===== src/rtl/evm_pkg.sv =====
// ---------------------------------------------------------------------------
// evm_pkg
// Shared types and constants for the voting-machine controller.
//   evm_state_t   : controller states OFF, IDLE, VOTE, HOLD, DONE
//   CAND_*        : one-hot candidate codes driven on candidate_name
//   SEL_*         : encodings of the display_results query select
// ---------------------------------------------------------------------------
package evm_pkg;

    typedef enum logic [2:0] {
        OFF  = 3'd0,
        IDLE = 3'd1,
        VOTE = 3'd2,
        HOLD = 3'd3,
        DONE = 3'd4
    } evm_state_t;

    localparam logic [2:0] CAND_NONE = 3'b000;
    localparam logic [2:0] CAND_1    = 3'b001;
    localparam logic [2:0] CAND_2    = 3'b010;
    localparam logic [2:0] CAND_3    = 3'b100;
    localparam logic [2:0] CAND_ALL  = 3'b111;

    localparam logic [1:0] SEL_NONE  = 2'b00;
    localparam logic [1:0] SEL_C1    = 2'b01;
    localparam logic [1:0] SEL_C2    = 2'b10;
    localparam logic [1:0] SEL_C3    = 2'b11;

endpackage


===== src/rtl/evm_winner_cmp.sv =====
// ---------------------------------------------------------------------------
// evm_winner_cmp
// Combinational three-way maximum over the candidate tallies.
// Ports:
//   tally_1/2/3 : in  WIDTH  current tallies
//   max_count   : out WIDTH  largest tally
//   winner      : out 3      one-hot code of the unique maximum, CAND_NONE on tie
//   tie         : out 1      more than one tally equals the maximum (incl. all zero)
// ---------------------------------------------------------------------------
import evm_pkg::*;

module evm_winner_cmp #(
    parameter int WIDTH = 7
) (
    input  logic [WIDTH-1:0] tally_1,
    input  logic [WIDTH-1:0] tally_2,
    input  logic [WIDTH-1:0] tally_3,
    output logic [WIDTH-1:0] max_count,
    output logic [2:0]       winner,
    output logic             tie
);

    logic [WIDTH-1:0] max_12;
    logic             eq_1;
    logic             eq_2;
    logic             eq_3;

    always_comb begin
        max_12    = (tally_1 >= tally_2) ? tally_1 : tally_2;
        max_count = (max_12 >= tally_3) ? max_12 : tally_3;
        eq_1      = (tally_1 == max_count);
        eq_2      = (tally_2 == max_count);
        eq_3      = (tally_3 == max_count);
        // Any two tallies sharing the maximum means there is no unique winner.
        tie       = (eq_1 & eq_2) | (eq_1 & eq_3) | (eq_2 & eq_3);
        winner    = tie ? CAND_NONE : {eq_3, eq_2, eq_1};
    end

endmodule


===== src/rtl/evm_controller.sv =====
// ---------------------------------------------------------------------------
// evm_controller
// Voting-machine core: sequences power-on, one ballot per admitted voter and
// session close, keeps saturating per-candidate tallies and answers
// result/winner queries once the session is closed. All outputs registered.
// Ports:
//   clk, rst (async, active-low)
//   switch_on_evm, candidate_ready, vote_candidate_1/2/3, voting_session_done
//   display_results[1:0], display_winner             : query inputs (DONE only)
//   candidate_name[2:0], invalid_results, results     : query answer
//   voting_in_progress (state VOTE), voting_done (state DONE)
// Build option:
//   EVM_TOTAL_DISPLAY_EN : display_results=00 in DONE shows the saturated sum
//                          of all tallies with candidate_name=111; otherwise
//                          00 shows results=0, candidate_name=000.
// ---------------------------------------------------------------------------
import evm_pkg::*;

module evm_controller #(
    parameter int WIDTH = 7
) (
    input  logic             clk,
    input  logic             rst,
    input  logic             switch_on_evm,
    input  logic             candidate_ready,
    input  logic             vote_candidate_1,
    input  logic             vote_candidate_2,
    input  logic             vote_candidate_3,
    input  logic             voting_session_done,
    input  logic [1:0]       display_results,
    input  logic             display_winner,
    output logic [2:0]       candidate_name,
    output logic             invalid_results,
    output logic [WIDTH-1:0] results,
    output logic             voting_in_progress,
    output logic             voting_done
);

    localparam logic [WIDTH-1:0] TALLY_ONE = {{(WIDTH-1){1'b0}}, 1'b1};
    localparam logic [WIDTH-1:0] TALLY_MAX = {WIDTH{1'b1}};

    evm_state_t       state;
    logic [WIDTH-1:0] tally_1;
    logic [WIDTH-1:0] tally_2;
    logic [WIDTH-1:0] tally_3;

    logic [WIDTH-1:0] max_count;
    logic [2:0]       winner;
    logic             tie;

    logic             one_vote;
    logic             no_vote;

    logic [2:0]       q_name;
    logic [WIDTH-1:0] q_results;
    logic             q_invalid;

    evm_winner_cmp #(.WIDTH(WIDTH)) u_winner_cmp (
        .tally_1   (tally_1),
        .tally_2   (tally_2),
        .tally_3   (tally_3),
        .max_count (max_count),
        .winner    (winner),
        .tie       (tie)
    );

    // Exactly one vote line high is a valid ballot; none high allows abandon.
    assign one_vote = (vote_candidate_1 ^ vote_candidate_2 ^ vote_candidate_3)
                    & ~(vote_candidate_1 & vote_candidate_2 & vote_candidate_3);
    assign no_vote  = ~(vote_candidate_1 | vote_candidate_2 | vote_candidate_3);

`ifdef EVM_TOTAL_DISPLAY_EN
    logic [WIDTH+1:0] total_raw;
    logic [WIDTH-1:0] total_sat;

    // Two guard bits hold the full sum of three tallies before saturation.
    assign total_raw = {2'b00, tally_1} + {2'b00, tally_2} + {2'b00, tally_3};
    assign total_sat = (total_raw[WIDTH+1:WIDTH] != 2'b00) ? TALLY_MAX
                                                           : total_raw[WIDTH-1:0];
`endif

    // Answer for the query currently on the inputs; registered only in DONE.
    always_comb begin
        q_name    = CAND_NONE;
        q_results = '0;
        q_invalid = 1'b0;
        if (display_winner) begin
            q_name    = winner;
            q_results = max_count;
            q_invalid = tie;
        end else begin
            case (display_results)
                SEL_C1: begin
                    q_name    = CAND_1;
                    q_results = tally_1;
                end
                SEL_C2: begin
                    q_name    = CAND_2;
                    q_results = tally_2;
                end
                SEL_C3: begin
                    q_name    = CAND_3;
                    q_results = tally_3;
                end
                default: begin
`ifdef EVM_TOTAL_DISPLAY_EN
                    q_name    = CAND_ALL;
                    q_results = total_sat;
`else
                    q_name    = CAND_NONE;
                    q_results = '0;
`endif
                end
            endcase
        end
    end

    // FSM, tallies and output registers. Outputs default to 0 each cycle and
    // are set from the state being entered, so they track the state register.
    always_ff @(posedge clk or negedge rst) begin
        if (!rst) begin
            state              <= OFF;
            tally_1            <= '0;
            tally_2            <= '0;
            tally_3            <= '0;
            candidate_name     <= CAND_NONE;
            invalid_results    <= 1'b0;
            results            <= '0;
            voting_in_progress <= 1'b0;
            voting_done        <= 1'b0;
        end else begin
            candidate_name     <= CAND_NONE;
            invalid_results    <= 1'b0;
            results            <= '0;
            voting_in_progress <= 1'b0;
            voting_done        <= 1'b0;
            case (state)
                OFF: begin
                    if (switch_on_evm) begin
                        state <= IDLE;
                    end
                end
                IDLE: begin
                    if (!switch_on_evm) begin
                        state <= OFF;
                    end else if (voting_session_done) begin
                        state       <= DONE;
                        voting_done <= 1'b1;
                    end else if (candidate_ready) begin
                        state              <= VOTE;
                        voting_in_progress <= 1'b1;
                    end
                end
                VOTE: begin
                    if (!switch_on_evm) begin
                        state <= OFF;
                    end else if (one_vote) begin
                        if (vote_candidate_1 && tally_1 != TALLY_MAX) begin
                            tally_1 <= tally_1 + TALLY_ONE;
                        end
                        if (vote_candidate_2 && tally_2 != TALLY_MAX) begin
                            tally_2 <= tally_2 + TALLY_ONE;
                        end
                        if (vote_candidate_3 && tally_3 != TALLY_MAX) begin
                            tally_3 <= tally_3 + TALLY_ONE;
                        end
                        state <= HOLD;
                    end else if (!candidate_ready && no_vote) begin
                        state <= IDLE;
                    end else begin
                        voting_in_progress <= 1'b1;
                    end
                end
                HOLD: begin
                    // Wait for full release so a held button counts only once.
                    if (!switch_on_evm) begin
                        state <= OFF;
                    end else if (!candidate_ready && no_vote) begin
                        state <= IDLE;
                    end
                end
                DONE: begin
                    voting_done     <= 1'b1;
                    candidate_name  <= q_name;
                    results         <= q_results;
                    invalid_results <= q_invalid;
                end
                default: begin
                    state <= OFF;
                end
            endcase
        end
    end

endmodule


===== config.mk =====
export PLATFORM = asap7
export DESIGN_NAME = evm_controller
export DESIGN_NICKNAME = d
export VERILOG_FILES = /design/src/rtl/evm_pkg.sv /design/src/rtl/evm_winner_cmp.sv /design/src/rtl/evm_controller.sv
export SDC_FILE = /design/constraint.sdc
export NUM_CORES = 1
export LEC_CHECK = 0
export BUFFER_PORTS_ARGS = -buffer_cell BUFx2_ASAP7_75t_R
export CAP_MARGIN = 20
export CORE_ASPECT_RATIO = 0.75
export CORE_MARGIN = 2
export CORE_UTILIZATION = 35
export CORNER = TC
export DETAILED_ROUTE_END_ITERATION = 8
export GPL_ROUTABILITY_DRIVEN = 0
export PLACE_DENSITY = 0.6
export SETUP_SLACK_MARGIN = 10.0
export SYNTH_ARGS = -nofsm -noshare
export SYNTH_HDL_FRONTEND = slang
export SYNTH_SLANG_ARGS = --single-unit

===== constraint.sdc =====
# times in ps, capacitances in fF
create_clock -name clk -period 1360 [get_ports clk]
set_clock_uncertainty 10 [all_clocks]
set_input_delay 0 -clock clk [delete_from_list [all_inputs] [get_ports clk]]
set_output_delay 0 -clock clk [all_outputs]
set_load 3 [all_outputs]

==> results of run 1 <==
[cell usage after synthesis, drive strengths merged, types with 4 or more instances]
library cell | instances | area [um2]
OAI22 | 4 | 0.583
AND2 | 21 | 1.84
OAI21 | 16 | 1.87
OR3 | 19 | 1.66
AO21 | 15 | 1.31
NOR2 | 6 | 0.525
OR4 | 7 | 0.714
XNOR2 | 22 | 3.57
AND3 | 19 | 1.66
DFFASRHQN | 37 | 14.0
NAND2 | 26 | 2.27
AO211 | 6 | 1.40
AND4 | 7 | 0.714
OR2 | 8 | 0.700
BUF | 25 | 2.32
AOI21 | 6 | 0.700
OA211 | 16 | 1.87
OA21 | 11 | 1.12
INV | 41 | 1.81
[what timing repair did]
action / CTS / global route
hold endpoints to repair: 54 / 0
hold buffers: 23 / 0
setup buffers: 0 / 0
[state kept, by name, indices dropped and copies added (netlist names)]
| name | count |
|---|---|
| invalid_results | 1 |
| voting_in_progress | 1 |
| results | 7 |
| tally_1 | 7 |
| voting_done | 1 |
| tally_3 | 7 |
| candidate_name | 3 |
| state | 3 |
| tally_2 | 7 |
[cell type report]
cell class | count | area [um2] | area share
Multi-Input combinational cell | 234 | 26.4 | 0.525
Tie cell | 37 | 1.62 | 0.0322
Sequential cell | 37 | 14.0 | 0.279
Timing Repair Buffer | 46 | 3.35 | 0.0666
Tap cell | 70 | 2.04 | 0.0406
Clock buffer | 8 | 1.06 | 0.0211
Inverter | 41 | 1.81 | 0.0359
[cells by family after synthesis]
| group | after synthesis | synth area share |
|---|---|---|
| other | 1 | 0.000980 |
| adders and majority gates | 3 | 0.00882 |
| AOI/OAI and AO/OA | 88 | 0.250 |
| buffers and inverters | 66 | 0.0925 |
| DFF | 37 | 0.314 |
| xor gates and xnor gates | 25 | 0.0908 |
| and+or+nand+nor | 118 | 0.242 |
[power groups by stage]
stage                     Clock [W]  Sequential [W]  Combinational, W
after global placement            0       0.0000345         0.0000297
after floorplan                   0       0.0000319         0.0000275
final                     0.0000252       0.0000337         0.0000312
after CTS                 0.0000258       0.0000338         0.0000313
after global routing      0.0000267       0.0000342         0.0000329
after detailed placement          0       0.0000345         0.0000298
[metal layers]
metal,vias up,share of wire
M3,201,0.45
M4,16,0.10
M6,0,0
M5,0,0.013
M1,1248,-
M7,-,0
M2,1810,0.44
[per-stage QoR]
stage / instances / total power [W] / setup WS, ps
final: 473 / 0.0000902 / 731
after global routing: 473 / 0.0000938 / 716
after CTS: 473 / 0.0000909 / 737
after detailed placement: 442 / 0.0000644 / 742
after global placement: 442 / 0.0000642 / 746
after floorplan: 374 / 0.0000594 / 826
[worst register-to-register path: cells and delay by family (launching register included)]
family,cells,stage delay (ps)
AOI/OAI and AO/OA,6,261
xor gates and xnor gates,2,69
and+or+nand+nor,4,170
DFF,1,101
[layout by cell type (no fill, tap or decap), types with 6 or more instances in the layout]
cell type    synthesis  final
AND2x2              21     21
AND3x1              19     19
AND4x1               7      7
AO211x2              6      6
AO21x1              15     15
AOI21x1              6      6
BUFx2               15     46
DFFASRHQNx1         37     37
INVx1               40     40
NAND2x1             26     26
NOR2x1               6      6
OA211x2             16     16
OA21x2              11     11
OAI21x1             16     16
OR2x2                8      8
OR3x1               19     19
OR4x1                7      7
TIEHIx1              1     37
XNOR2x2             19     19
[how the worst max path moves through the flow]
stage / endpoint / startpoint / slack, ps
3_3_place_gp: invalid_results / tally_2[5] / 746
4_1_cts: invalid_results / tally_2[5] / 737
2_1_floorplan: invalid_results / tally_1[5] / 826
5_1_grt: invalid_results / tally_2[5] / 716
3_5_place_dp: invalid_results / tally_2[5] / 742
6_report: invalid_results / tally_2[5] / 731
==> reports/metrics.cfg, run 1 <==
[run_status]
outcome = complete, no violations

[power_and_ir_drop]
clockPowerShare = 0.280
ir_drop_mv = 0.457
p_int_w = 0.0000581
switching_share = 0.356
p_per_area_mw_per_mm2 = 1790
leakage_nw = 42.6
power_frac_comb = 0.347
p_switching_w = 0.0000321
pwr-share-seq = 0.373

[worst_setup_path]
cp_slowest_cell = DFFASRHQNx1
critical_path.top_delay_family = compound AO/OA/AOI/OAI gates
crit_buf_inv = 0
reg2reg_setup_slack_ps = 731
worst_ep_arrival_time_ps = 658
critPathKind = reg2reg
crit_path_max_fanout = 16
r2r_end = invalid_results
reg2reg_depth = 12
cp_slowest_stage_delay_ps = 101
critPathLaunchType = flip-flop
crit_cells = 12
crit_chain = XNOR2x1 -> OA21x2 -> AO32x1 -> OR2x2 -> OA211x2 -> AND4x1 -> AOI21x1 -> OA21x2 -> XNOR2x2 -> AND2x2 -> AND4x1 -> OA211x2
reg2reg_from = tally_2[5]
required_ps = 1389
endpoint_kind = flip-flop

[clocking]
clk_path_buf_depth = 2
numCtsBuffers = 5
htreeDepth = 2
worstSkewPairLatency_ps = 57
cts_resized = 0
cts_tree = done
cts.sinks = 37
clockRootBuffer = BUFx4
path_clk_slew_ps = 23

[routing]
firstDrtPassIters = 4
wl_m3_um = 426
ant_nets = 0
m2Wirelength_um = 418
wl_per_cell_um = 2.02
drt-total-wl_um = 955
dr_wl_m4_um = 98
vias = 3275
drt-initial-drc-count = 64
vias_per_cell = 6.92
drc = 0

[timing]
tightest_slew_ps = 170
slew_viol_final = 0
finalHoldViolCount = 0
finalSetupViolCount = 0
fin_crit_ps = 629
min_period_over_period = 0.462
max_freq_ghz = 1.59
relSlewSlack = 0.470
whs_ps = 3.01
rsz0062_at_grt = no
setup_tns_ps = 0

[synth]
avgSynthCellArea_um2 = 0.132
synth_ff_type = DFFASRHQNx1
ys_warn_count = 1
ys_seq_area_frac = 0.314
async_reset_ff_frac = 1.00
syn_area_um2 = 44.6
synth.distinct_cells = 37
synthCells = 338
ys_ff_latch = 37

[floorplan]
die-area_um2 = 235
core.rowCount = 35
fp.dieH_um = 13.8
start_util = 0.364
io_pins = 24
die_w_um = 17.0
core_um2 = 122

[grt]
grtUsagem2 = 0.132
grt.busiest_layer = M2
grt_pass1_vias = 2952
gr-usage-all-layers = 0.0493
use_m4 = 0.0145
grt_pass1_wl_mm = 1.52
use_m3 = 0.0866
grt_max_degree = 38
grt-ovfl-total = 0

[layout]
num_antenna_cells = 0
final_nets = 413
drive_above_1_share = 0.362
fill_cells = 638
area_growth_pct = 12.8
design_area_um2 = 50.3
utilization = 0.411

[placed_design]
hpwl_um = 727
port_buffers = 23
placed_cell_area_um2 = 47.6

[min_path]
hold_class = in2async

[run]
cap_violations = 0

Note: power is estimated with default switching activity, not from simulation.
==> run 2: changes to the inputs <==
Settings changed: PLACE_DENSITY 0.6 to 0.62.
Clock period 1360 ps to 550 ps, I/O delays scaled along.
==> reports/metrics.cfg, run 2 (synthesis gave the netlist of run 1 again) <==
[power_and_ir_drop]
pwr-share-seq = 0.357  ; was 0.373
switching_share = 0.379  ; was 0.356
power_frac_comb = 0.402  ; was 0.347
finalPower_w = 0.000223  ; was 0.0000902 W
leakage_nw = 49.9  ; was 42.6 nW
p_int_w = 0.000138  ; was 0.0000581 W
p_per_area_mw_per_mm2 = 4160  ; was 1790 mW/mm2
p_switching_w = 0.0000844  ; was 0.0000321 W
ir_drop_mv = 1.17  ; was 0.457 mV
clockPowerShare = 0.240  ; was 0.280

[worst_setup_path]
worst_ep_arrival_time_ps = 574  ; was 658 ps
reg2reg_depth = 14  ; was 12
critPathLaunchType = flip-flop  ; unchanged
required_ps = 591  ; was 1389 ps
endpoint_kind = flip-flop  ; unchanged
crit_path_max_fanout = 16  ; unchanged
critPathKind = reg2reg  ; unchanged

[placed_design]
port_buffers = 23  ; unchanged
hpwl_um = 765  ; was 727 um
place_inst = 473  ; was 442

[routing]
drc = 0  ; unchanged
vias_per_cell = 6.77  ; was 6.92
vias = 3457  ; was 3275
drt-initial-drc-count = 85  ; was 64
firstDrtPassIters = 3  ; was 4
ant_nets = 0  ; unchanged
dr_wl_m4_um = 109  ; was 98 um
wl_per_cell_um = 1.95  ; was 2.02 um
wl_m3_um = 441  ; was 426 um
m2Wirelength_um = 432  ; was 418 um
drt-total-wl_um = 996  ; was 955 um

[layout]
area_growth_pct = 20.1  ; was 12.8%
num_antenna_cells = 0  ; unchanged
drive_above_1_share = 0.422  ; was 0.362
fill_cells = 636  ; was 638
instances_no_fill = 511  ; was 473
final_common_cell = BUFx2  ; unchanged
final_nets = 451  ; was 413
layout_common_cells = 46 x BUFx2, 39 x INVx1, 37 x DFFASRHQNx1, 37 x TIEHIx1, 35 x BUFx3  ; was 46 x BUFx2, 40 x INVx1, 37 x DFFASRHQNx1, 37 x TIEHIx1, 26 x NAND2x1
utilization = 0.438  ; was 0.411

[timing]
fin_crit_ps = 532  ; was 629 ps
slew_viol_final = 0  ; unchanged
setup_tns_ps = 0  ; unchanged
rsz0062_at_grt = no  ; unchanged
tightest_slew_ps = 173  ; was 170 ps
finalSetupViolCount = 0  ; unchanged
min_period_over_period = 0.968  ; was 0.462
relSlewSlack = 0.460  ; was 0.470
max_freq_ghz = 1.88  ; was 1.59 GHz
finalHoldViolCount = 0  ; unchanged

[clocking]
numCtsBuffers = 5  ; unchanged
htreeDepth = 2  ; unchanged
cts.sinks = 37  ; unchanged
path_clk_slew_ps = 25  ; was 23 ps
cts_tree = done  ; unchanged
clockRootBuffer = BUFx4  ; unchanged
worstSkewPairLatency_ps = 58  ; was 57 ps
clk_path_buf_depth = 2  ; unchanged

[floorplan]
core_um2 = 122  ; unchanged
io_pins = 24  ; unchanged
die-area_um2 = 235  ; unchanged
fp.dieH_um = 13.8  ; unchanged
core.rowCount = 35  ; unchanged
start_util = 0.364  ; unchanged
die_w_um = 17.0  ; unchanged

[grt]
gr-usage-all-layers = 0.0508  ; was 0.0493
grt_max_degree = 38  ; unchanged
grt-ovfl-total = 0  ; unchanged
grt_pass1_wl_mm = 1.57  ; was 1.52 mm
grt_pass1_vias = 3098  ; was 2952

[run_status]
outcome = complete, no violations  ; unchanged

[min_path]
hold_class = in2async  ; unchanged

[run]
cap_violations = 0  ; unchanged

==> run 2: power groups by stage <==
stage          Clock (W)  Combinational (W)  Sequential [W]
3_5_place_dp           0          0.0000855       0.0000814
3_3_place_gp           0          0.0000850       0.0000812
5_1_grt        0.0000562          0.0000941       0.0000804
6_report       0.0000535          0.0000896       0.0000796
2_1_floorplan          0          0.0000680       0.0000788
4_1_cts        0.0000540          0.0000892       0.0000795
==> run 2: worst max-delay path: stages, from the launching register on <==
cell and delay, ps:
DFFASRHQNx1 82, XNOR2x1 30, OA21x2 21, AO32x1 31, BUFx6f 25, OR3x1 39
AO33x2 43, OR3x1 36, BUFx3 28, AO21x1 26, OA21x2 20, AO221x1 30
OA211x2 38, AO31x2 24, OA211x2 37
==> run 2: area by class of cell <==
class	instances	area, um2	area share
multi-input cells	235	26.6	0.496
flip-flops and latches	37	14.0	0.262
repair buffers	83	6.68	0.125
well taps	70	2.04	0.0381
inverters	41	1.82	0.0340
tie cells	37	1.62	0.0302
clock buffers	6	0.685	0.0128
clock inverters	2	0.160	0.00299
==> run 2: path summary, 6_finish.rpt <==
path / from / to / slack (ps)
worst max-delay path: tally_1[5] / invalid_results / 18
max in group asynchronous: rst / tally_3[3] / 481
worst min-delay path: rst / state[1] / 3
min in group clk: switch_on_evm / state[2] / 3
worst min register to register: tally_3[5] / tally_3[6] / 55
worst max register to register: tally_1[5] / invalid_results / 18
==> run 2: timing repair <==
item                                    4_1_cts  5_1_grt
endpoints found under the setup margin        2        3
gates cloned                                  0        1
hold buffers                                 23        0
resized for setup                             0        3
setup buffers                                 3        3
pin swaps                                     1        3
hold endpoints to repair                     54        0
==> run 2: per-stage QoR <==
stage	hold slack [ps]	area [um2]	setup WS (ps)
after floorplan	-31.2	46.2	16.3
after global placement	17.5	50.4	18.5
after detailed placement	17.8	50.4	10.8
after CTS	1.47	53.1	10.9
after global routing	3.45	53.6	10.5
final	2.79	53.6	17.6
==> run 2: metal layers <==
| metal | vias to the layer above | global-route usage | part of all wire |
|---|---|---|---|
| M6 | 0 | 0 | 0 |
| M3 | 193 | 0.0908 | 0.44 |
| M1 | 1325 | - | - |
| M7 | - | 0 | 0 |
| M5 | 0 | 0.00769 | 0.014 |
| M2 | 1926 | 0.135 | 0.43 |
| M4 | 13 | 0.0149 | 0.11 |
==> run 3: changes to the inputs <==
Settings changed: CELL_PAD_IN_SITES_DETAIL_PLACEMENT from default to 0, CELL_PAD_IN_SITES_GLOBAL_PLACEMENT from default to 1, GPL_TIMING_DRIVEN from default to 0, PLACE_DENSITY 0.62 to 0.72.
==> reports/metrics.cfg, run 3 (synthesis gave the netlist of run 1 again) <==
[timing]
rsz0062_at_grt = yes  ; was no
worst_slack_ps = 13.7  ; was 17.6 ps
tightest_slew_ps = 169  ; was 173 ps
max_freq_ghz = 1.86  ; was 1.88 GHz
finalHoldViolCount = 0  ; unchanged
relSlewSlack = 0.473  ; was 0.460
fin_crit_ps = 536  ; was 532 ps
finalSetupViolCount = 0  ; unchanged
min_period_over_period = 0.975  ; was 0.968
slew_viol_final = 0  ; unchanged

[layout]
instances_no_fill = 522  ; was 511
area_growth_pct = 23.9  ; was 20.1%
final_nets = 462  ; was 451
utilization = 0.451  ; was 0.438
final_common_cell = BUFx2  ; unchanged
num_antenna_cells = 0  ; unchanged
drive_above_1_share = 0.447  ; was 0.422
layout_common_cells = 56 x BUFx2, 37 x DFFASRHQNx1, 37 x TIEHIx1  ; was 46 x BUFx2, 39 x INVx1, 37 x DFFASRHQNx1, 37 x TIEHIx1, 35 x BUFx3

[routing]
wl_m3_um = 461  ; was 441 um
vias = 3461  ; was 3457
drt-initial-drc-count = 75  ; was 85
drc = 0  ; unchanged
firstDrtPassIters = 4  ; was 3
wl_per_cell_um = 1.95  ; about the same
m2Wirelength_um = 444  ; was 432 um
drt-total-wl_mm = 1.02  ; was 996 um
dr_wl_m4_um = 95  ; was 109 um
ant_nets = 0  ; unchanged
topRoutingLayerUsed = M5  ; unchanged
vias_per_cell = 6.63  ; was 6.77

[power_and_ir_drop]
p_per_area_mw_per_mm2 = 4240  ; was 4160 mW/mm2
leakage_nw = 54.4  ; was 49.9 nW
ir_drop_mv = 1.30  ; was 1.17 mV
finalPower_w = 0.000234  ; was 0.000223 W

[worst_setup_path]
cp_slowest_cell = DFFASRHQNx1  ; unchanged
worst_ep_arrival_time_ps = 566  ; was 574 ps
crit_cells = 16  ; was 14
reg2reg_setup_slack_ps = 14  ; was 18 ps
required_ps = 580  ; was 591 ps
cp_slowest_stage_delay_ps = 63  ; was 82 ps
crit_path_max_fanout = 7  ; was 16
cp-endpoint = invalid_results  ; unchanged
r2r_end = invalid_results  ; unchanged
crit_buf_inv = 4  ; was 2
reg2reg_from = tally_1[6]  ; was tally_1[5]
endpoint_kind = flip-flop  ; unchanged
critical_path.top_delay_family = compound AO/OA/AOI/OAI gates  ; unchanged
reg2reg_depth = 16  ; was 14
crit_chain = BUFx6f -> XNOR2x1 -> OA221x2 -> OA211x2 -> BUFx6f -> OR3x1 -> AO33x2 -> OR3x1 -> BUFx6f -> AOI21x1 -> BUFx3 -> OA21x2 -> AO221x1 -> OA211x2 -> AND4x1 -> OA211x2  ; was XNOR2x1 -> OA21x2 -> AO32x1 -> BUFx6f -> OR3x1 -> AO33x2 -> OR3x1 -> BUFx3 -> AO21x1 -> OA21x2 -> AO221x1 -> OA211x2 -> AO31x2 -> OA211x2
critPathKind = reg2reg  ; unchanged
crit_start = tally_1[6]  ; was tally_1[5]
critPathLaunchType = flip-flop  ; unchanged

[floorplan]
core_um2 = 122  ; unchanged
die_w_um = 17.0  ; unchanged
fp.dieH_um = 13.8  ; unchanged
die-area_um2 = 235  ; unchanged
core.rowCount = 35  ; unchanged
start_util = 0.364  ; unchanged
io_pins = 24  ; unchanged

[placed_design]
place_inst = 465  ; was 473
port_buffers = 21  ; was 23
post-place-ws_ps = -37.9  ; was 10.8 ps
hpwl_um = 762  ; was 765 um

[grt]
grt_pass1_wl_mm = 1.59  ; was 1.57 mm
gr-usage-all-layers = 0.0521  ; was 0.0508
grt_pass1_vias = 3121  ; was 3098
grt-ovfl-total = 0  ; unchanged
grt_max_degree = 38  ; unchanged

[min_path]
hold_class = in2reg  ; was in2async

[run_status]
outcome = complete, no violations  ; unchanged

[clocking]
path_clk_slew_ps = 24  ; was 25 ps
worstSkewPairLatency_ps = 57  ; was 58 ps
clk_path_buf_depth = 2  ; unchanged
cts_tree = done  ; unchanged
cts.sinks = 37  ; unchanged
htreeDepth = 2  ; unchanged
clockRootBuffer = BUFx4  ; unchanged
numCtsBuffers = 5  ; unchanged

[run]
cap_violations = 0  ; unchanged

## run 3: repair_timing
item | CTS | global route
resized for setup | 8 | 4
setup buffers | 22 | 8
endpoints found under the hold margin | 57 | 0
hold buffers | 20 | 0
pin swaps | 6 | 6
setup endpoints to repair | 3 | 3
## run 3: layout make-up
class                           count  area, um2
Timing Repair Buffer               71       5.67
Sequential cell                    37       14.0
Multi-Input combinational cell    234       26.4
Tie cell                           37       1.62
Clock buffer                        7      0.919
Tap cell                           70       2.04
Clock inverter                      1     0.0875
Fill cell                         647       67.2
Inverter                           41       1.91
Buffer                             24       2.58
## run 3: where the power goes
| group | leakage [nW] | switching [W] | internal [W] |
|---|---|---|---|
| Clock | 1.31 | 0.0000290 | 0.0000325 |
| Sequential | 6.07 | 0.00000738 | 0.0000701 |
| Combinational | 47.0 | 0.0000491 | 0.0000462 |
## run 3: per-stage QoR
stage | instance area (um2) | hold slack, ps | TNS (ps)
2_1_floorplan | 46.2 | -31.2 | 0
4_1_cts | 54.3 | 0.726 | 0
6_report | 55.3 | 2.24 | 0
3_5_place_dp | 49.8 | 17.2 | -92.1
5_1_grt | 55.3 | 0.942 | 0
3_3_place_gp | 49.8 | 17.3 | -76.9
## run 3: metal layers
metal / track usage / up-vias
M1: - / 1345
M2: 0.133 / 1905
M3: 0.0961 / 185
M4: 0.0183 / 26
M5: 0.00735 / 0
M6: 0 / 0
M7: 0 / -
## run 3: worst min path at each step
stage                                    from            endpoint  slack (ps)  cells past startpoint
after floorplan                           rst   candidate_name[0]         -31                      0
after global placement          switch_on_evm  voting_in_progress          17                      2
after detailed placement        switch_on_evm  voting_in_progress          17                      2
after CTS                      display_winner          results[3]         0.7                      4
after global routing      voting_session_done            state[2]         0.9                      5
final                          display_winner          results[3]           2                      4
## run 3: tightest hold or removal path, cell delays in order
cell and delay, ps:
BUFx2 13, BUFx2 23, BUFx2 34, AOI21x1 15
